Note: the PDK is modified. The flow below ran on IHP SG13G2 with a modified .lib file, in which the cells' delays, pin capacitances and power were randomly rescaled. The results are therefore not those of the original IHP SG13G2. The other PDK files (.lef, .gds, wire RC) are unchanged.

--- config.mk ---
export PLATFORM = ihp-sg13g2
export DESIGN_NAME = mmio_uart_tx
export DESIGN_NICKNAME = d
export VERILOG_FILES = /design/src/rtl/mmio_uart_tx_pkg.sv /design/src/rtl/mmio_uart_tx_sync_fifo.sv /design/src/rtl/mmio_uart_tx.sv
export SDC_FILE = /design/constraint.sdc
export NUM_CORES = 1
export LEC_CHECK = 0
export ABC_AREA = 1
export BUFFER_PORTS_ARGS = -buffer_cell sg13g2_buf_2
export CAP_MARGIN = 20
export CORE_MARGIN = 25
export CORE_UTILIZATION = 60
export CTS_CLUSTER_DIAMETER = 120
export DETAILED_ROUTE_END_ITERATION = 8
export GPL_ROUTABILITY_DRIVEN = 1
export LIB_FILES = /design/modified/sg13g2_stdcell_typ_1p20V_25C.lib
export PLACE_DENSITY_LB_ADDON = 0.3
export SYNTH_ARGS = -nofsm -noshare
export SYNTH_HDL_FRONTEND = slang
export SYNTH_SLANG_ARGS = --single-unit
export TNS_END_PERCENT = 30
--- constraint.sdc ---
create_clock -name clock -period 4.2 [get_ports clock]
set_input_delay 0.84 -clock clock [delete_from_list [all_inputs] [get_ports clock]]
set_output_delay 0.84 -clock clock [all_outputs]
set_load 0.005 [all_outputs]
--- src/rtl/mmio_uart_tx_pkg.sv ---
// Shared definitions for the memory-mapped console transmitter:
// FSM encodings, default console address and character geometry.
package mmio_uart_tx_pkg;

    localparam logic [1:0] ST_IDLE  = 2'd0;
    localparam logic [1:0] ST_START = 2'd1;
    localparam logic [1:0] ST_DATA  = 2'd2;
    localparam logic [1:0] ST_STOP  = 2'd3;

    localparam logic [7:0] DEFAULT_TX_ADDR = 8'hFF;
    localparam logic [2:0] LAST_DATA_BIT   = 3'd7;
    localparam int unsigned CHAR_WIDTH     = 8;

endpackage

--- src/rtl/mmio_uart_tx_sync_fifo.sv ---
// Single-clock FIFO for the console transmitter. A push into a full FIFO is
// still accepted when a pop happens in the same cycle.
module mmio_uart_tx_sync_fifo #(
    parameter  int unsigned WIDTH = 8,
    parameter  int unsigned DEPTH = 16,
    localparam int unsigned AW    = $clog2(DEPTH),
    localparam int unsigned CW    = AW + 1
) (
    input  logic             clock,
    input  logic             clear,
    input  logic             push,
    input  logic [WIDTH-1:0] push_data,
    input  logic             pop,
    output logic [WIDTH-1:0] head,
    output logic             full,
    output logic             empty,
    output logic [CW-1:0]    count
);

    logic [WIDTH-1:0] mem_q [DEPTH];
    logic [WIDTH-1:0] mem_d [DEPTH];
    logic [AW-1:0]    wr_ptr_q, wr_ptr_d;
    logic [AW-1:0]    rd_ptr_q, rd_ptr_d;
    logic [CW-1:0]    count_q, count_d;
    logic             push_ok_s;
    logic             pop_ok_s;

    assign full      = (count_q == CW'(DEPTH));
    assign empty     = (count_q == {CW{1'b0}});
    assign count     = count_q;
    assign head      = mem_q[rd_ptr_q];
    assign pop_ok_s  = pop & ~empty;
    assign push_ok_s = push & (~full | pop_ok_s);

    // Next-state for storage, pointers and occupancy; pointers wrap naturally.
    always_comb begin
        mem_d    = mem_q;
        wr_ptr_d = wr_ptr_q;
        rd_ptr_d = rd_ptr_q;
        count_d  = count_q;
        if (push_ok_s) begin
            mem_d[wr_ptr_q] = push_data;
            wr_ptr_d        = wr_ptr_q + {{(AW-1){1'b0}}, 1'b1};
        end else begin
            wr_ptr_d = wr_ptr_q;
        end
        if (pop_ok_s) begin
            rd_ptr_d = rd_ptr_q + {{(AW-1){1'b0}}, 1'b1};
        end else begin
            rd_ptr_d = rd_ptr_q;
        end
        case ({push_ok_s, pop_ok_s})
            2'b10:   count_d = count_q + {{(CW-1){1'b0}}, 1'b1};
            2'b01:   count_d = count_q - {{(CW-1){1'b0}}, 1'b1};
            default: count_d = count_q;
        endcase
    end

    // FIFO state registers.
    always_ff @(posedge clock or negedge clear) begin
        if (!clear) begin
            for (int i = 0; i < int'(DEPTH); i++) begin
                mem_q[i] <= '0;
            end
            wr_ptr_q <= '0;
            rd_ptr_q <= '0;
            count_q  <= '0;
        end else begin
            mem_q    <= mem_d;
            wr_ptr_q <= wr_ptr_d;
            rd_ptr_q <= rd_ptr_d;
            count_q  <= count_d;
        end
    end

endmodule

--- src/rtl/mmio_uart_tx.sv ---
// Console output: stores to TX_ADDR are queued and serialised as 8N1 frames
// on a registered tx line.
module mmio_uart_tx
    import mmio_uart_tx_pkg::*;
#(
    parameter int unsigned CLK_DIV    = 434,
    parameter int unsigned FIFO_DEPTH = 16,
    parameter logic [7:0]  TX_ADDR    = DEFAULT_TX_ADDR
) (
    input  logic                          clock,
    input  logic                          clear,
    input  logic                          wr_en,
    input  logic [7:0]                    wr_addr,
    input  logic [31:0]                   wr_data,
    output logic                          tx,
    output logic                          tx_busy,
    output logic [$clog2(FIFO_DEPTH):0]   fifo_count,
    output logic                          overflow
);

    localparam logic [15:0] BAUD_RELOAD = 16'(CLK_DIV - 1);

    logic [1:0]            state_q, state_d;
    logic [15:0]           baud_q, baud_d;
    logic [2:0]            bit_q, bit_d;
    logic [CHAR_WIDTH-1:0] shift_q, shift_d;
    logic                  tx_q, tx_d;
    logic                  overflow_q, overflow_d;

    logic                  wr_hit_s;
    logic                  pop_s;
    logic                  fifo_full_s;
    logic                  fifo_empty_s;
    logic [CHAR_WIDTH-1:0] fifo_head_s;
    logic [$clog2(FIFO_DEPTH):0] fifo_count_s;
    logic                  unused_wr_data_s;

    // Only the low byte of a store is a character.
    assign unused_wr_data_s = ^wr_data[31:8];
    assign wr_hit_s         = wr_en & (wr_addr == TX_ADDR);

    mmio_uart_tx_sync_fifo #(
        .WIDTH (CHAR_WIDTH),
        .DEPTH (FIFO_DEPTH)
    ) u_fifo (
        .clock     (clock),
        .clear     (clear),
        .push      (wr_hit_s),
        .push_data (wr_data[7:0]),
        .pop       (pop_s),
        .head      (fifo_head_s),
        .full      (fifo_full_s),
        .empty     (fifo_empty_s),
        .count     (fifo_count_s)
    );

    // Framing FSM; the baud counter counts down to zero in every state.
    always_comb begin
        state_d = state_q;
        baud_d  = baud_q;
        bit_d   = bit_q;
        shift_d = shift_q;
        tx_d    = tx_q;
        pop_s   = 1'b0;
        case (state_q)
            ST_IDLE: begin
                if (!fifo_empty_s) begin
                    pop_s   = 1'b1;
                    shift_d = fifo_head_s;
                    baud_d  = BAUD_RELOAD;
                    bit_d   = 3'd0;
                    state_d = ST_START;
                    tx_d    = 1'b0;
                end else begin
                    tx_d = 1'b1;
                end
            end
            ST_START: begin
                if (baud_q == 16'd0) begin
                    state_d = ST_DATA;
                    bit_d   = 3'd0;
                    baud_d  = BAUD_RELOAD;
                    tx_d    = shift_q[0];
                end else begin
                    baud_d = baud_q - 16'd1;
                    tx_d   = 1'b0;
                end
            end
            ST_DATA: begin
                if (baud_q == 16'd0) begin
                    baud_d = BAUD_RELOAD;
                    if (bit_q == LAST_DATA_BIT) begin
                        state_d = ST_STOP;
                        tx_d    = 1'b1;
                    end else begin
                        bit_d   = bit_q + 3'd1;
                        shift_d = {1'b0, shift_q[CHAR_WIDTH-1:1]};
                        tx_d    = shift_q[1];
                    end
                end else begin
                    baud_d = baud_q - 16'd1;
                    tx_d   = shift_q[0];
                end
            end
            ST_STOP: begin
                if (baud_q == 16'd0) begin
                    if (!fifo_empty_s) begin
                        pop_s   = 1'b1;
                        shift_d = fifo_head_s;
                        baud_d  = BAUD_RELOAD;
                        bit_d   = 3'd0;
                        state_d = ST_START;
                        tx_d    = 1'b0;
                    end else begin
                        state_d = ST_IDLE;
                        tx_d    = 1'b1;
                    end
                end else begin
                    baud_d = baud_q - 16'd1;
                    tx_d   = 1'b1;
                end
            end
            default: begin
                state_d = ST_IDLE;
                baud_d  = 16'd0;
                bit_d   = 3'd0;
                tx_d    = 1'b1;
            end
        endcase
    end

    // A write is dropped only when the FIFO is full and nothing leaves it.
    always_comb begin
        if (wr_hit_s && fifo_full_s && !pop_s) begin
            overflow_d = 1'b1;
        end else begin
            overflow_d = overflow_q;
        end
    end

    // Transmitter state registers; reset abandons any frame and idles the line.
    always_ff @(posedge clock or negedge clear) begin
        if (!clear) begin
            state_q    <= ST_IDLE;
            baud_q     <= 16'd0;
            bit_q      <= 3'd0;
            shift_q    <= '0;
            tx_q       <= 1'b1;
            overflow_q <= 1'b0;
        end else begin
            state_q    <= state_d;
            baud_q     <= baud_d;
            bit_q      <= bit_d;
            shift_q    <= shift_d;
            tx_q       <= tx_d;
            overflow_q <= overflow_d;
        end
    end

    assign tx         = tx_q;
    assign overflow   = overflow_q;
    assign fifo_count = fifo_count_s;
    assign tx_busy    = (state_q != ST_IDLE) | (fifo_count_s != '0);

endmodule

--- ihp-sg13g2_excerpts/config.mk ---
# Excerpt of ihp-sg13g2/config.mk
# A value set with ?= is a default, which the design's own settings replace.
export DONT_USE_CELLS += \
sg13g2_lgcp_1 \
sg13g2_sighold \
sg13g2_slgcp_1 \
sg13g2_dfrbp_2
export IO_PLACER_V ?= Metal2
export IO_PLACER_H ?= Metal3
export CORE_MARGIN ?= 17.5
export PLACE_DENSITY ?= 0.65
export MIN_ROUTING_LAYER    ?= Metal2
export MAX_ROUTING_LAYER    ?= Metal5
--- ihp-sg13g2_excerpts/tech.lef ---
# Excerpt of ihp-sg13g2/lef/sg13g2_tech.lef
LAYER Metal2
  TYPE ROUTING ;
  DIRECTION VERTICAL ;
  PITCH 0.48 ;
  WIDTH 0.20 ;
END Metal2
LAYER Metal3
  TYPE ROUTING ;
  DIRECTION HORIZONTAL ;
  PITCH 0.42 ;
  WIDTH 0.20 ;
END Metal3
LAYER Metal4
  TYPE ROUTING ;
  DIRECTION VERTICAL ;
  PITCH 0.48 ;
  WIDTH 0.20 ;
END Metal4
LAYER Metal5
  TYPE ROUTING ;
  DIRECTION HORIZONTAL ;
  PITCH 0.42 ;
  WIDTH 0.20 ;
END Metal5
# Excerpt of ihp-sg13g2/lef/sg13g2_stdcell.lef
SITE CoreSite
  CLASS CORE ;
  SIZE 0.48 BY 3.78 ;
END CoreSite
--- ihp-sg13g2_excerpts/setRC.tcl ---
# Excerpt of ihp-sg13g2/setRC.tcl
# Resistance in kohm and capacitance in pF, per um of wire. Final timing uses extracted values instead.
set_layer_rc -layer Metal2 -resistance 2.53519E-03 -capacitance 1.69121E-04
set_layer_rc -layer Metal3 -resistance 1.54329E-03 -capacitance 1.82832E-04
set_layer_rc -layer Metal4 -resistance 6.31424E-04 -capacitance 1.66454E-04
set_layer_rc -layer Metal5 -resistance 6.84051E-04 -capacitance 8.57431E-05
set_wire_rc -signal -resistance 2.07259E-03 -capacitance 1.73072E-04
set_wire_rc -clock -resistance 2.48603E-03 -capacitance 1.44812E-04
--- ihp-sg13g2_excerpts/modified/cells.lib ---
/* Modified .lib (not the original IHP SG13G2 values) */
/* An excerpt, not the whole library; the values are the modified ones that the flow read. Cells:
   for some kinds of gate, the type with the most total area after synthesis of run 1. It also
   covers part of the worst setup path after layout of run 1. Delay tables are given for some arcs
   of that path, cut to the rows and columns near its slews and loads. The other tables are samples,
   cut to their first index points. Other cells, attributes and tables are omitted. */
/* /design/modified/sg13g2_stdcell_typ_1p20V_25C.lib (modified) */
library (sg13g2_stdcell_typ_1p20V_25C) {
  delay_model : table_lookup;
  capacitive_load_unit (1,pf);
  leakage_power_unit : "1pW";
  time_unit : "1ns";
  voltage_unit : "1V";
  nom_voltage : 1.2;
  power_lut_template (POWER_7x7ds1) {
    variable_1 : input_transition_time;
    variable_2 : total_output_net_capacitance;
  }
  lu_table_template (TIMING_DELAY_7x7ds1) {
    variable_1 : input_net_transition;
    variable_2 : total_output_net_capacitance;
  }
  power_lut_template (passive_POWER_7x1ds1) {
    variable_1 : input_transition_time;
  }
  cell (sg13g2_a21oi_1) {
    area : 9.072;
    cell_leakage_power : 74.41;
    pin (Y) {
      direction : "output";
      function : "!((A1*A2)+B1)";
      timing () {
        related_pin : "A1";
        timing_sense : negative_unate;
        timing_type : combinational;
        cell_rise (TIMING_DELAY_7x7ds1) {
          index_1 ("0.0186, 0.0966, 0.174");
          index_2 ("0.001, 0.0234, 0.039");
          values ( \
            "0.0548849, 0.209083, 0.314421", \
            "0.0849979, 0.24706, 0.352894", \
            "0.101482, 0.278989, 0.38617" \
          );
        }
      }
    }
    pin (A1) {
      direction : "input";
      capacitance : 0.00265225;
    }
    pin (A2) {
      direction : "input";
      capacitance : 0.00268355;
    }
    pin (B1) {
      direction : "input";
      capacitance : 0.0025329;
    }
  }
  cell (sg13g2_and2_1) {
    area : 9.072;
    cell_leakage_power : 55.044;
    pin (X) {
      direction : "output";
      function : "(A*B)";
      timing () {
        related_pin : "A";
        timing_sense : positive_unate;
        timing_type : combinational;
        cell_rise (TIMING_DELAY_7x7ds1) {
          index_1 ("0.0186, 0.0966");
          index_2 ("0.001, 0.0234");
          values ( \
            "0.053038, 0.108066", \
            "0.0787898, 0.134596" \
          );
        }
      }
    }
    pin (A) {
      direction : "input";
      capacitance : 0.0029748;
    }
    pin (B) {
      direction : "input";
      capacitance : 0.00296726;
    }
  }
  cell (sg13g2_buf_1) {
    area : 7.2576;
    cell_leakage_power : 62.8807;
    pin (X) {
      direction : "output";
      function : "A";
      timing () {
        related_pin : "A";
        timing_sense : positive_unate;
        timing_type : combinational;
        cell_fall (TIMING_DELAY_7x7ds1) {
          index_1 ("0.0186, 0.0966, 0.174");
          index_2 ("0.001, 0.0234, 0.039, 0.0648");
          values ( \
            "0.060603, 0.124075, 0.16419, 0.230193", \
            "0.0983035, 0.163456, 0.203648, 0.269704", \
            "0.121234, 0.187984, 0.2283, 0.294532" \
          );
        }
      }
    }
    pin (A) {
      direction : "input";
      capacitance : 0.00187861;
    }
  }
  cell (sg13g2_dfrbpq_1) {
    area : 48.9888;
    cell_leakage_power : 234.837;
    pin (Q) {
      direction : "output";
      function : "IQ";
      timing () {
        related_pin : "CLK";
        timing_sense : non_unate;
        timing_type : rising_edge;
        cell_fall (TIMING_DELAY_7x7ds1) {
          index_1 ("0.0186, 0.0966");
          index_2 ("0.001, 0.0234");
          values ( \
            "0.177428, 0.240486", \
            "0.220678, 0.283881" \
          );
        }
      }
    }
    pin (CLK) {
      direction : "input";
      capacitance : 0.00246502;
      internal_power () {
        rise_power (passive_POWER_7x1ds1) {
          index_1 ("0.0186, 0.0966, 0.174");
          values ( \
            "0.0134771, 0.0130058, 0.013038" \
          );
        }
      }
    }
    pin (D) {
      direction : "input";
      capacitance : 0.00126346;
    }
    pin (RESET_B) {
      direction : "input";
      capacitance : 0.00452713;
    }
    ff (IQ,IQN) {
      clear : "RESET_B'";
      clocked_on : "CLK";
      next_state : "D";
    }
  }
  cell (sg13g2_inv_1) {
    area : 5.4432;
    cell_leakage_power : 51.0326;
    pin (Y) {
      direction : "output";
      function : "!(A)";
      timing () {
        related_pin : "A";
        timing_sense : negative_unate;
        timing_type : combinational;
        cell_rise (TIMING_DELAY_7x7ds1) {
          index_1 ("0.0186, 0.0966");
          index_2 ("0.001, 0.0234");
          values ( \
            "0.0207703, 0.0857459", \
            "0.0402317, 0.128653" \
          );
        }
      }
    }
    pin (A) {
      direction : "input";
      capacitance : 0.00229396;
    }
  }
  cell (sg13g2_nand2_1) {
    area : 7.2576;
    cell_leakage_power : 57.6844;
    pin (Y) {
      direction : "output";
      function : "!(A*B)";
      internal_power () {
        related_pin : "B";
        rise_power (POWER_7x7ds1) {
          index_1 ("0.0186, 0.0966, 0.174");
          index_2 ("0.001, 0.0234");
          values ( \
            "0.00235932, 0.00253777", \
            "0.00217481, 0.00237313", \
            "0.00231552, 0.00229854" \
          );
        }
      }
    }
    pin (A) {
      direction : "input";
      capacitance : 0.0026262;
    }
    pin (B) {
      direction : "input";
      capacitance : 0.00271009;
    }
  }
  cell (sg13g2_nand4_1) {
    area : 10.8864;
    pin (Y) {
      direction : "output";
      function : "!(A*B*C*D)";
      timing () {
        related_pin : "A";
        timing_sense : negative_unate;
        timing_type : combinational;
        cell_fall (TIMING_DELAY_7x7ds1) {
          index_1 ("0.0186, 0.0966, 0.174, 0.3294, 0.6408");
          index_2 ("0.001, 0.0234, 0.039");
          values ( \
            "0.0451423, 0.186606, 0.283385", \
            "0.0657942, 0.212906, 0.310047", \
            "0.0803454, 0.239169, 0.336922", \
            "0.101171, 0.286631, 0.389247", \
            "0.131684, 0.362109, 0.480134" \
          );
        }
      }
    }
    pin (A) {
      direction : "input";
      capacitance : 0.00261264;
    }
    pin (B) {
      direction : "input";
      capacitance : 0.00273941;
    }
    pin (C) {
      direction : "input";
      capacitance : 0.00275645;
    }
    pin (D) {
      direction : "input";
      capacitance : 0.0027294;
    }
  }
  cell (sg13g2_nor2_1) {
    area : 7.2576;
    cell_leakage_power : 33.1694;
    pin (Y) {
      direction : "output";
      function : "!(A+B)";
    }
    pin (A) {
      direction : "input";
      capacitance : 0.00270621;
    }
    pin (B) {
      direction : "input";
      capacitance : 0.00259796;
    }
  }
  cell (sg13g2_nor2_2) {
    area : 10.8864;
    pin (Y) {
      direction : "output";
      function : "!(A+B)";
      timing () {
        related_pin : "A";
        timing_sense : negative_unate;
        timing_type : combinational;
        cell_rise (TIMING_DELAY_7x7ds1) {
          index_1 ("0.0186, 0.0966");
          index_2 ("0.001, 0.0234, 0.039");
          values ( \
            "0.0315157, 0.0849624, 0.121248", \
            "0.0501825, 0.109518, 0.146441" \
          );
        }
      }
    }
    pin (A) {
      direction : "input";
      capacitance : 0.00516495;
    }
    pin (B) {
      direction : "input";
      capacitance : 0.00498784;
    }
  }
  cell (sg13g2_nor4_2) {
    area : 21.7728;
    pin (Y) {
      direction : "output";
      function : "!(A+B+C+D)";
      timing () {
        related_pin : "D";
        timing_sense : negative_unate;
        timing_type : combinational;
        cell_rise (TIMING_DELAY_7x7ds1) {
          index_1 ("0.174, 0.3294");
          index_2 ("0.001, 0.0468, 0.078");
          values ( \
            "0.083528, 0.314269, 0.462465", \
            "0.103527, 0.360312, 0.509388" \
          );
        }
      }
    }
    pin (A) {
      direction : "input";
      capacitance : 0.0051254;
    }
    pin (B) {
      direction : "input";
      capacitance : 0.00508827;
    }
    pin (C) {
      direction : "input";
      capacitance : 0.00504813;
    }
    pin (D) {
      direction : "input";
      capacitance : 0.00492523;
    }
  }
  cell (sg13g2_o21ai_1) {
    area : 9.072;
    cell_leakage_power : 53.1888;
    pin (Y) {
      direction : "output";
      function : "!((A1+A2)*B1)";
      timing () {
        related_pin : "A2";
        timing_sense : negative_unate;
        timing_type : combinational;
        cell_rise (TIMING_DELAY_7x7ds1) {
          index_1 ("0.0966, 0.174");
          index_2 ("0.001, 0.0234");
          values ( \
            "0.0843815, 0.241912", \
            "0.1042, 0.275323" \
          );
        }
      }
      internal_power () {
        related_pin : "B1";
        rise_power (POWER_7x7ds1) {
          index_1 ("0.0186, 0.0966");
          index_2 ("0.001, 0.0234, 0.039");
          values ( \
            "0.00215767, 0.00281199, 0.00280227", \
            "0.00196227, 0.00251127, 0.00256092" \
          );
        }
      }
    }
    pin (A1) {
      direction : "input";
      capacitance : 0.00387728;
    }
    pin (A2) {
      direction : "input";
      capacitance : 0.00384169;
    }
    pin (B1) {
      direction : "input";
      capacitance : 0.00369107;
    }
  }
  cell (sg13g2_xnor2_1) {
    area : 14.5152;
    cell_leakage_power : 77.9068;
    pin (Y) {
      direction : "output";
      function : "!(A^B)";
      timing () {
        related_pin : "A";
        timing_sense : non_unate;
        timing_type : combinational;
        cell_rise (TIMING_DELAY_7x7ds1) {
          index_1 ("0.0186, 0.0966");
          index_2 ("0.001, 0.0234");
          values ( \
            "0.069627, 0.238611", \
            "0.10488, 0.279786" \
          );
        }
      }
    }
    pin (A) {
      direction : "input";
      capacitance : 0.00505961;
    }
    pin (B) {
      direction : "input";
      capacitance : 0.00457948;
    }
  }
}
The following results are with the modified .lib, not the original.
==> After elaboration in Yosys (flattened, before gate mapping) <==
Index checks and enable logic that the tools add are counted.
{ "word_totals": {"reg_bits": 172, "latch_bits": 0, "ram_bits": 0, "rom_bits": 0, "in_bits": 43, "out_inout_bits": 8, "elab_cells": 110, "n_memories": 0} }
{ "classes": {"n_addsub": 6, "multipliers": 0, "div": 0, "n_lt_le_gt_ge": 3, "n_eq_ne": 14, "n_shift": 0, "muxes": 38, "bitwise": 9, "n_reduce_logical": 15} }
{ "op_table": {"columns": ["op", "count"], "rows": [
  ["bitwise mux 128 bit", 1],
  ["two-way mux 8 bit", 7],
  ["two-way mux 16 bit", 3],
  ["case mux 16 bit (3 select lines)", 1],
  ["binary-select mux 8 bit (select 4 bit)", 1],
  ["demux 8 bit (select 4 bit)", 1],
  ["case mux 8 bit (3 select lines)", 1],
  ["logical NOT 16 bit", 1],
  ["subtractor 16 x 1 -> 16 bit, second input constant", 1],
  ["two-way mux 3 bit", 5],
  ["!= test 2 bit, second input constant", 6],
  ["case mux 3 bit (4 select lines)", 1],
  ["greater-or-equal comparator 5 bit, second input constant", 2],
  ["two-way mux 2 bit", 5],
  ["NOT 4 -> 5 bit", 2],
  ["case mux 5 bit (2 select lines)", 1],
  ["adder 4 x 1 -> 4 bit, second input constant", 2],
  ["== test 8 bit, second input constant", 1],
  ["two-way mux 1 bit", 8],
  ["case mux 2 bit (4 select lines)", 1],
  ["AND reduction 4 bit", 2],
  ["== test 2 bit, second input constant", 3],
  ["adder 5 x 1 -> 5 bit, second input constant", 1],
  ["== test 5 bit, second input constant", 1],
  ["other kinds (19)", 27]
]} }

==> Longest topological paths before layout <==
Gate-level depths: netlist of run 1.
{ "depth": {"depth_word": 9, "ltp_mapped": 17} }

==> Hierarchy <==
A second synthesis of run 1 with hierarchy kept.
{ "hier_totals": {"hier_cells": 985, "hier_area_um2": 15703.5} }
{ "modules_own_cells": {"columns": ["mod", "n_inst", "cells_per_inst", "area_per_inst_um2", "seq_area_each_um2"], "rows": [
  ["mmio_uart_tx_sync_fifo", 1, 758, 12441.2, 6907.4],
  ["mmio_uart_tx", 1, 227, 3262.3, 1518.7]
]} }

==> Least setup slack after synthesis of run 1 <==
Ideal clock, no wire load.
{ "synth_path": {"path_kind": "input port to flip-flop", "startpoint": "input port wr_addr[2]", "endpoint": "register u_fifo.mem_q[104] (netlist name)", "setup_time_ps": 148, "t_arrival_ps": 1664, "required_ps": 4052, "path_slack_ps": 2389, "stages": 9, "path_cell_list": "inv_1 nor4_1 nand3_1 nor3_1 nand2_2 nor3_2 nand2_2 buf_4 o21ai_1"} }
{ "synth_via": {"elab_chain_len": 3} }
{ "synth_rtl": {"columns": ["item", "line_no", "source"], "rows": [
  ["from (decl)", "mmio_uart_tx.sv:13", "input logic [7:0] wr_addr,"],
  ["== test 8 bit", "mmio_uart_tx.sv:40", "assign wr_hit_s = wr_en & (wr_addr == TX_ADDR);"],
  ["bitwise AND 1 bit", "mmio_uart_tx.sv:40", null],
  ["bitwise AND 1 bit", "mmio_uart_tx_sync_fifo.sv:33", "assign push_ok_s = push & (~full | pop_ok_s);"],
  ["to (signal assigned)", "mmio_uart_tx_sync_fifo.sv:69", "mem_q <= mem_d;"],
  ["to (decl)", "mmio_uart_tx_sync_fifo.sv:20", "logic [WIDTH-1:0] mem_q [DEPTH];"]
]} }
Every way passes these cells.
A chain may end at the register's enable or synchronous reset.

==> Final worst setup path of run 1 <==
{ "layout_path": {"startpoint": "register baud_q[0]", "endpoint": "register u_fifo.mem_q[85] (netlist name)"} }
{ "layout_via": {"elab_chain_len": 6} }
{ "layout_rtl": {"columns": ["item", "line_no", "source"], "rows": [
  ["from (decl)", "mmio_uart_tx.sv:24", "logic [15:0] baud_q, baud_d;"],
  ["from (signal assigned)", "mmio_uart_tx.sv:152", "baud_q <= baud_d;"],
  ["logical NOT 16 bit", "mmio_uart_tx.sv:106", "if (baud_q == 16'd0) begin"],
  ["two-way mux 1 bit", "mmio_uart_tx.sv:106", null],
  ["case mux 1 bit (2 select lines)", "mmio_uart_tx.sv:65", "case (state_q)"],
  ["bitwise AND 1 bit", "mmio_uart_tx_sync_fifo.sv:32", "assign pop_ok_s = pop & ~empty;"],
  ["OR 1 bit", "mmio_uart_tx_sync_fifo.sv:33", null],
  ["bitwise AND 1 bit", "mmio_uart_tx_sync_fifo.sv:33", null]
]} }
Every way passes these cells.

==> Use of the excerpt's cells after synthesis of run 1 <==
{ "synth_cell_usage": {"columns": ["cell", "count", "area_um2"], "rows": [
  ["dfrbpq_1", 172, 8426.1],
  ["o21ai_1", 179, 1623.9],
  ["nand2_1", 219, 1589.4],
  ["inv_1", 76, 413.7],
  ["nand4_1", 36, 391.9],
  ["nor2_1", 43, 312.1],
  ["buf_1", 35, 254.0],
  ["a21oi_1", 14, 127.0],
  ["xnor2_1", 8, 116.1],
  ["nor4_2", 2, 43.5],
  ["and2_1", 2, 18.1],
  ["nor2_2", 1, 10.9],
  ["other types (14)", 200, 2002.9],
  ["all cells", 987, 15329.7]
]} }

==> Slew, load and delay along the final worst setup path of run 1 <==
Loads are pin plus wire capacitance. Wire resistance can move a delay away from a plain table lookup.
{ "layout_path_start": {"path_kind": "flip-flop to flip-flop", "launch_clk_at_ns": 0.4066} }
{ "layout_arcs": {"columns": ["cell", "pins", "edges", "wire_delay_in_ns", "input_slew_ns", "load_cap_pF", "cell_delay_ns", "out_arrival_ns"], "rows": [
  ["dfrbpq_1", "CLK to Q", "rise to fall", 0.0000, 0.0324, 0.0188, 0.2351, 0.6417],
  ["nor2_2", "A to Y", "fall to rise", 0.0002, 0.0753, 0.0194, 0.0923, 0.7342],
  ["nand4_1", "A to Y", "rise to fall", 0.0002, 0.0784, 0.0241, 0.2110, 0.9454],
  ["nor4_2", "D to Y", "fall to rise", 0.0002, 0.2268, 0.0249, 0.2152, 1.1609],
  ["nand4_1", "A to Y", "rise to fall", 0.0004, 0.2195, 0.0180, 0.2129, 1.3742],
  ["nor3_2", "C to Y", "fall to rise", 0.0003, 0.1950, 0.0144, 0.1241, 1.4985],
  ["nand4_1", "A to Y", "rise to fall", 0.0001, 0.1137, 0.0193, 0.1911, 1.6897],
  ["nand2_2", "A to Y", "fall to rise", 0.0001, 0.1917, 0.0362, 0.1112, 1.8010],
  ["nand2_2", "A to Y", "rise to fall", 0.0006, 0.0942, 0.0096, 0.0558, 1.8573],
  ["nand3_1", "A to Y", "fall to rise", 0.0001, 0.0408, 0.0165, 0.0634, 1.9208],
  ["nand2_2", "A to Y", "rise to fall", 0.0002, 0.0715, 0.0399, 0.1096, 2.0306],
  ["nor3_2", "C to Y", "fall to rise", 0.0004, 0.1173, 0.0391, 0.2025, 2.2336],
  ["nand2_2", "A to Y", "rise to fall", 0.0016, 0.2207, 0.0249, 0.1164, 2.3516],
  ["buf_1", "A to X", "fall to fall", 0.0002, 0.0977, 0.0202, 0.1544, 2.5063],
  ["buf_1", "A to X", "fall to fall", 0.0002, 0.0823, 0.0302, 0.1734, 2.6799],
  ["o21ai_1", "A2 to Y", "fall to rise", 0.0005, 0.1143, 0.0034, 0.1064, 2.7868]
]} }
{ "layout_capture": {"t_arrival_ns": 2.7868, "required_ns": 4.4548, "path_slack_ns": 1.6679} }

The following results are with the modified .lib, not the original.
==> summary.md, run 1 <==
| Metric | Value |
|---|---|
| Clock transition at path regs | roughly 0.03 ns |
| GP Congestion | between 0.5 and 0.6 |
| Clock Tree Buf Depth | 3 |
| Reg area | 8426 µm² |
| Min Clock Period, post-route | around 2.5 ns |
| Area Overhead vs Synth | 13.84% |
| CP cell instances | nor2_2 > nand4_1 > nor4_2 > nand4_1 > nor3_2 > nand4_1 > nand2_2 > nand2_2 > nand3_1 > nand2_2 > nor3_2 > nand2_2 > buf_1 > buf_1 > o21ai_1 |
| Metal3 routed WL | ~13000 µm |
| Clock H-tree levels | 5 |
| Fillers | between 1000 and 1500 |
| CTS tree | built |
| Total GRT Usage | between 8 and 9% |
| Initial DRC Count | just over 500 |
| Drt first pass iters | 4 |
| Vias in the first global route | approximately 7100 |
| Slowest cell on crit path | dfrbpq_1 |
| Final wirelength | 28500 µm |
| Most common cell on crit path | nand2_2 |
| RSZ-0062 raised after global routing | no |
| Most frequent cells in the layout | 219 x nand2_1, 179 x o21ai_1, 172 x dfrbpq_1, 113 x buf_1, 88 x inv_1 |
| CTS Sinks | roughly 170 |
| LEAKAGE | around 0.28 µW |
| Most common cell after layout, fill and taps aside | nand2_1 |
| Crit-path leading delay family | simple AND/OR/NAND/NOR gates |
| Crit path arrival time | approximately 2.8 ns |
| Antenna violations before repair | 0 |
| Synth top area share | a little over half |
| Post-cts resize count | 0 |
| Max_cap viols | 0 |
| Mapped Area | ~15000 µm² |
| Failing checks | fanout limit |
| Taps Inserted | 0 |
| Gr ovfl total | 0 |
| Setup TNS | 0 ns |
| Largest net degree at the start of global routing | 17 |
| DR vias | ~7000 |
| CTS Buf Count | 49 |
| Average routed wire per standard cell | roughly 25 µm |
| Core footprint | ~25000 µm² |
| Tightest Pin Transition | 0.3503 ns |
| Seq/Total Area, Yosys | 54.97% |
| Status | complete, but fails checks |
| Vias/cell | around 6.4 |
| Pins over their fanout limit | 1 |
| Layout net count | ~1200 |
| Hold buffer count at CTS | 0 |
| Critical Path End Type | flop |
| Cell row count | 41 |
| PD cells | 244.1 nW/µm² |
| Max-Slew Margin vs Limit | a little under nine tenths |
| Die Wd | about 210 µm |
| F_max | approximately 0.39 GHz |
| Antenna diodes | 0 |
| Post-synthesis instance total | 987 |
| Yosys reg bits | ~170 |
| Ys Warns | 1 |
| DP Wirelength | just over 20000 µm |
| Multi-input combinational cell area | between 5000 and 6000 µm² |
| Post-Syn Nets | between 1000 and 1500 |
| DP Cell Count | approximately 1100 |
| Routed Metal2 length | 14470 µm |
| Worst path bufs/invs | 2 |
| Root buf cell | buf_8 |
| Worst min-delay path class | reg2reg |
| Clock latency on the worst-skew pair | slightly above 0.4 ns |
| Startpoint Class | flop |
| Post-DRT Antenna Nets | 0 |
| IO buf count | 26 |
| Synth top area cells | dfrbpq_1 55%, o21ai_1 11%, nand2_1 10% |
| Clk_skew | between 0.009 and 0.01 ns |
| Syn avg cell area | around 16 µm² |
| CP Class | reg2reg |
| Full die area | between 40000 and 50000 µm² |
| Die H | about 210 µm |
| Routed length on Metal4 | roughly 1100 µm |
| Final setup viols | 0 |
| Final hold violation count | 0 |
| DRC viols | 0 |
| Slowest stage delay, CP | 0.24 ns |
| Required time of the critical path | approximately 4.5 ns |
| Layout cell share with drive strength beyond 1 | roughly 9.0% |
| Count of pins over their slew limit | 0 |
| Leading area contributor after synthesis | dfrbpq_1 |
| Post-Layout Cell Count | 1134 |
| Post-CTS Setup Bufs | 0 |
| Worst IR Drop VDD | between 4 and 5 mV |
| Number of I/O pins | roughly 50 |
| Starting Density | 62.07% |
| Crit path max fanout | 8 |
| First-pass GRT wire length | roughly 46000 µm |
| Final period util | between 60% and 70% |
| Synth unique cells | 26 |
==> worst reg2reg max path, stage delays in order (launching register included) <==
cell      delay [ns]
dfrbpq_1        0.24
nor2_2          0.09
nand4_1         0.21
nor4_2          0.22
nand4_1         0.21
nor3_2          0.12
nand4_1         0.19
nand2_2         0.11
nand2_2         0.06
nand3_1         0.06
nand2_2         0.11
nor3_2          0.20
nand2_2         0.12
buf_1           0.15
buf_1           0.17
o21ai_1         0.11
==> routing by layer <==
layer   vias up  track usage, %  share of wire (%)
Metal1     3693               -                  -
Metal2     3328           21.22                 51
Metal5        -               0              0.074
Metal3      187           13.75                 45
Metal4        3          0.2647                3.7
==> through the flow <==
step           utilization [%]  setup WS, ns  instance area (µm²)  hold slack, ns  total power (µW)
4_1_cts                  70.66         1.677                17450          0.3081              4268
3_5_place_dp             64.30         1.717                15880          0.2968              2795
5_1_grt                  70.66         1.417                17450          0.3169              4342
3_3_place_gp             64.30         1.770                15880          0.2926              2794
6_report                 70.66         1.668                17450          0.3033              4260
2_1_floorplan                -         2.389                15330          0.2785              2753
==> layout make-up <==
cell class                      count  area share [%]
Clock buffer                       49           8.619
Clock inverter                     12          0.3743
Inverter                           77           2.412
Multi-Input combinational cell    685           34.26
Sequential cell                   172           48.28
Timing Repair Buffer              139           6.051
==> kinds of logic (layout without fill, tap and decap cells) <==
logic type	after synthesis	count (layout)	synth area share [%]
AND/OR/NAND/NOR	475	475	26.11
XOR/XNOR	9	9	0.8522
flip-flops	172	172	54.97
buffers and inverters	130	277	6.036
AO/OA/AOI/OAI	201	201	12.04
==> report_power, final <==
group          switching [µW]  internal [µW]
clock                     479           1010
sequential               3.46           2700
combinational            49.7           17.7
==> synth_stat cells <==
| library cell | number |
|---|---|
| a21o_1 | 4 |
| a21oi_1 | 14 |
| a22oi_1 | 4 |
| and2_1 | 2 |
| and4_1 | 1 |
| buf_1 | 35 |
| buf_2 | 2 |
| buf_4 | 16 |
| dfrbpq_1 | 172 |
| inv_1 | 76 |
| inv_2 | 1 |
| nand2_1 | 219 |
| nand2_2 | 19 |
| nand2b_1 | 67 |
| nand3_1 | 66 |
| nand4_1 | 36 |
| nor2_1 | 43 |
| nor2_2 | 1 |
| nor2b_1 | 3 |
| nor3_1 | 8 |
| nor3_2 | 4 |
| nor4_1 | 4 |
| nor4_2 | 2 |
| o21ai_1 | 179 |
| xnor2_1 | 8 |
| xor2_1 | 1 |
==> path summary, 6_finish.rpt <==
kind	from	endpoint	slack (ns)	depth (start not counted)
max reg2reg	baud_q[0]	u_fifo.mem_q[85]	1.67	15
min	u_fifo.mem_q[19]	u_fifo.mem_q[19]	0.30	2
max	baud_q[0]	u_fifo.mem_q[85]	1.67	15
min in group asynchronous	clear	u_fifo.mem_q[72]	0.91	2
min reg2reg	u_fifo.mem_q[19]	u_fifo.mem_q[19]	0.30	2
max in group asynchronous	clear	u_fifo.mem_q[107]	2.44	5
==> state kept, by name, indices dropped and copies added, names as in the netlist <==
name,count
u_fifo.rd_ptr_q,4
shift_q,8
u_fifo.wr_ptr_q,4
u_fifo.count,5
overflow,1
state_q,2
tx,1
bit_q,3
baud_q,16
u_fifo.mem_q,128
Note: power is estimated with default switching activity, not from simulation.
==> run 2, diff against run 1 <==
--- a/config.mk
+++ b/config.mk
@@ -5,7 +5,7 @@
 export SDC_FILE = /design/constraint.sdc
 export NUM_CORES = 1
 export LEC_CHECK = 0
-export ABC_AREA = 1
+export ABC_AREA = 0
 export BUFFER_PORTS_ARGS = -buffer_cell sg13g2_buf_2
 export CAP_MARGIN = 20
 export CORE_MARGIN = 25
==> constraint.sdc (replaced) <==
create_clock -name clock -period 2.56 [get_ports clock]
set_input_delay 0.512 -clock clock [delete_from_list [all_inputs] [get_ports clock]]
set_output_delay 0.512 -clock clock [all_outputs]
set_load 0.005 [all_outputs]
The following results are with the modified .lib, not the original.
==> run 2 against run 1 <==
The flow still finishes with violations (fanout limit). Sequential power increased by 84%. Clock-buffer cell count unchanged. Register-to-register slack got worse by 1.3 ns. Clock power rose by 63%. Sequential share of layout area increased by 1.7 points. Worst setup slack lost 1.3 ns. Core utilization is 1.8 points lower. Power is 99% higher.
==> summary.md, run 2 <==
| Metric | Value |
|---|---|
| Min Clock Period, post-route | 2.212 ns (-0.3204 ns) |
| PD cells | 502.6 nW/µm² (+110%) |
| Vias in the first global route | 5681 (-20%) |
| F_max | 0.4521 GHz (+14%) |
| Reg2Reg Depth | 7 (-8) |
| Routed length on Metal4 | 833 µm (-22%) |
| Mapped Area | 15100 µm² (-1.5%) |
| Total GRT Usage | 7.864% (-0.74 points) |
| Final setup viols | 0 (unchanged) |
| Startpoint Class | flop |
| Initial DRC Count | 338 (-34%) |
| LEAKAGE | 0.3039 µW (+7.8%) |
| Ys Warns | 1 (unchanged) |
| GP Congestion | 0.4557 (-10%) |
| Crit path max fanout | 8 (unchanged) |
| Synth unique cells | 33 (+27%) |
| Worst IR Drop VDD | 5.581 mV (+32%) |
| Number of I/O pins | 51 (unchanged) |
| Core footprint | 24470 µm² (-0.90%) |
| Post-CTS Setup Bufs | 0 (unchanged) |
| Tightest Pin Transition | 0.5074 ns (+0.1572 ns) |
| Largest net degree at the start of global routing | 17 (unchanged) |
| Routed Metal2 length | 13590 µm (-6.1%) |
| Vias/cell | 7.257 (+14%) |
| First-pass GRT wire length | 39290 µm (-14%) |
| Main flop type after synthesis | dfrbpq_1 |
| Final hold violation count | 0 (unchanged) |
| Clk_skew | 0.007469 ns (-0.001767 ns) |
| CTS Sinks | 172 (unchanged) |
| IO buf count | 26 (unchanged) |
| Taps Inserted | 0 (unchanged) |
| Antenna violations before repair | 0 (unchanged) |
| Top flop regs | u_fifo.mem_q (128), baud_q (16), shift_q (8) |
| Most frequent cells in the layout | 172 x dfrbpq_1, 131 x mux2_1, 84 x buf_1, 40 x mux4_1, 33 x buf_8 |
| Die H | 208.6 µm (-0.58%) |
| DR vias | 5334 (-26%) |
| Antenna diodes | 0 (unchanged) |
| Final wirelength | 24730 µm (-13%) |
| Most common cell after layout, fill and taps aside | dfrbpq_1 |
| Status | complete, but fails checks |
| Syn avg cell area | 23.96 µm² (+54%) |
| Most instantiated cells after synthesis | 172 x dfrbpq_1, 131 x mux2_1, 40 x mux4_1, 35 x buf_1, 28 x o21ai_1 |
| Clock Tree Buf Depth | 3 (unchanged) |
| Leading area contributor after synthesis | dfrbpq_1 |
| Pins over their fanout limit | 1 (unchanged) |
| Biggest register | u_fifo.mem_q |
| Die Wd | 208.6 µm (-0.58%) |
| Worst min-delay path class | in2reg |
| Failing checks | fanout limit |
| Setup WS pre-CTS | 0.3150 ns (-1.402 ns) |
| Synth top area cells | dfrbpq_1 56%, mux2_1 16%, mux4_1 10% |
| Most frequent cell after synthesis | dfrbpq_1 |
| Max-Slew Margin vs Limit | 79.76% (-6.3 points) |
| Clock H-tree levels | 5 (unchanged) |
| CTS tree | built |
| Metal3 routed WL | 10310 µm (-20%) |
| RSZ-0062 raised after global routing | no |
| Required time of the critical path | 2.83 ns (-1.62 ns) |
| Max FFs per register | 128 (unchanged) |
| Full die area | 43520 µm² (-1.2%) |
| Area Overhead vs Synth | 11.68% |
| Seq/Total Area, Yosys | 55.82% (+0.85 points) |
| Cell row count | 41 (unchanged) |
| Post-DRT Antenna Nets | 0 (unchanged) |
| Fillers | 971 (-16%) |
| DP Wirelength | 18070 µm (-12%) |
| Post-Syn Nets | 673 (-35%) |
| Worst Hold Depth | 2 (unchanged) |
| Average routed wire per standard cell | 33.65 µm (+34%) |
| Max_cap viols | 0 (unchanged) |
| Final period util | 86.39% (+26 points) |
| DRC viols | 0 (unchanged) |
| Root buf cell | buf_8 |
| Crit path arrival time | 2.48 ns (-0.31 ns) |
| Clock latency on the worst-skew pair | 0.41 ns (about the same) |
| Starting Density | 61.68% (-0.39 points) |
| Critical Path End Type | flop |
| Synth top area share | 55.82% (+0.85 points) |
| Post-synthesis instance total | 630 (-36%) |
| Count of pins over their slew limit | 0 (unchanged) |
| CP Class | reg2reg |
| Hold buffer count at CTS | 0 (unchanged) |
| Gr ovfl total | 0 (unchanged) |
| Post-cts resize count | 0 (unchanged) |
| Layout net count | 768 (-34%) |
| Yosys reg bits | 172 (unchanged) |
| Final worst slack | 0.3483 ns (-1.320 ns) |
| Setup TNS | 0 ns (unchanged) |
| Clock transition at path regs | 0.03 ns (about the same) |
| Drt first pass iters | 4 (unchanged) |
| Layout cell share with drive strength beyond 1 | 10.88% (+1.9 points) |
| CTS Buf Count | 49 (unchanged) |
## run 2: final cells by class
type / instances / area (µm²) / area share [%]
flip-flops and latches: 172 / 8426 / 49.98
multi-input cells: 372 / 5902 / 35.01
clock buffers: 49 / 1504 / 8.922
repair buffers: 112 / 863.7 / 5.123
inverters: 18 / 97.98 / 0.5811
clock inverters: 12 / 65.32 / 0.3874
## run 2: per-stage QoR
stage / util [%] / area (µm²) / hold WS [ns] / total power (µW) / cells
after floorplan: - / 15100 / 0.2842 / 5876 / 630
after global placement: 62.47 / 15290 / 0.2871 / 6047 / 674
after detailed placement: 62.47 / 15290 / 0.2958 / 6081 / 674
after CTS: 68.89 / 16860 / 0.2799 / 8492 / 735
after global routing: 68.89 / 16860 / 0.2726 / 8705 / 735
final: 68.89 / 16860 / 0.2977 / 8473 / 735
## run 2: cells by family (layout without fill, tap and decap cells)
logic type                count (synthesis)  count (layout)  share of synthesized area [%]
DFF                                     172             172                          55.82
muxes                                   171             171                          25.84
and+or+nand+nor                         112             112                          6.695
buffers and inverters                    86             191                          5.084
AOI/OAI and AO/OA                        73              73                          5.021
xor gates and xnor gates                 16              16                          1.539
## run 2: final timing paths
kind                            start                end  slack [ns]
max                         baud_q[0]   u_fifo.mem_q[96]        0.35
min                        wr_data[2]  u_fifo.mem_q[122]        0.30
max reg2reg                 baud_q[0]   u_fifo.mem_q[96]        0.35
min reg2reg                  overflow           overflow        0.31
max in group asynchronous       clear   u_fifo.mem_q[31]        1.38
min in group asynchronous       clear   u_fifo.mem_q[99]        0.54
## run 2: worst max-delay path: stages (launching register included)
cell      delay, ns
dfrbpq_1       0.28
nor4_2         0.24
nand3_1        0.25
a21oi_1        0.42
buf_1          0.28
nand4_1        0.12
buf_1          0.33
mux2_1         0.16
## run 2: power by group
part	internal, µW	switching, µW
sequential	4820	157
combinational	625	439
clock	1660	774
total	7100	1370
## run 2: metal layers
metal	GRT usage (%)	part of all wire, %	vias to the layer above
Metal2	20.62	55	2535
Metal4	0.1127	3.4	0
Metal3	11.72	42	130
Metal1	-	-	2669
Metal5	0	0	-
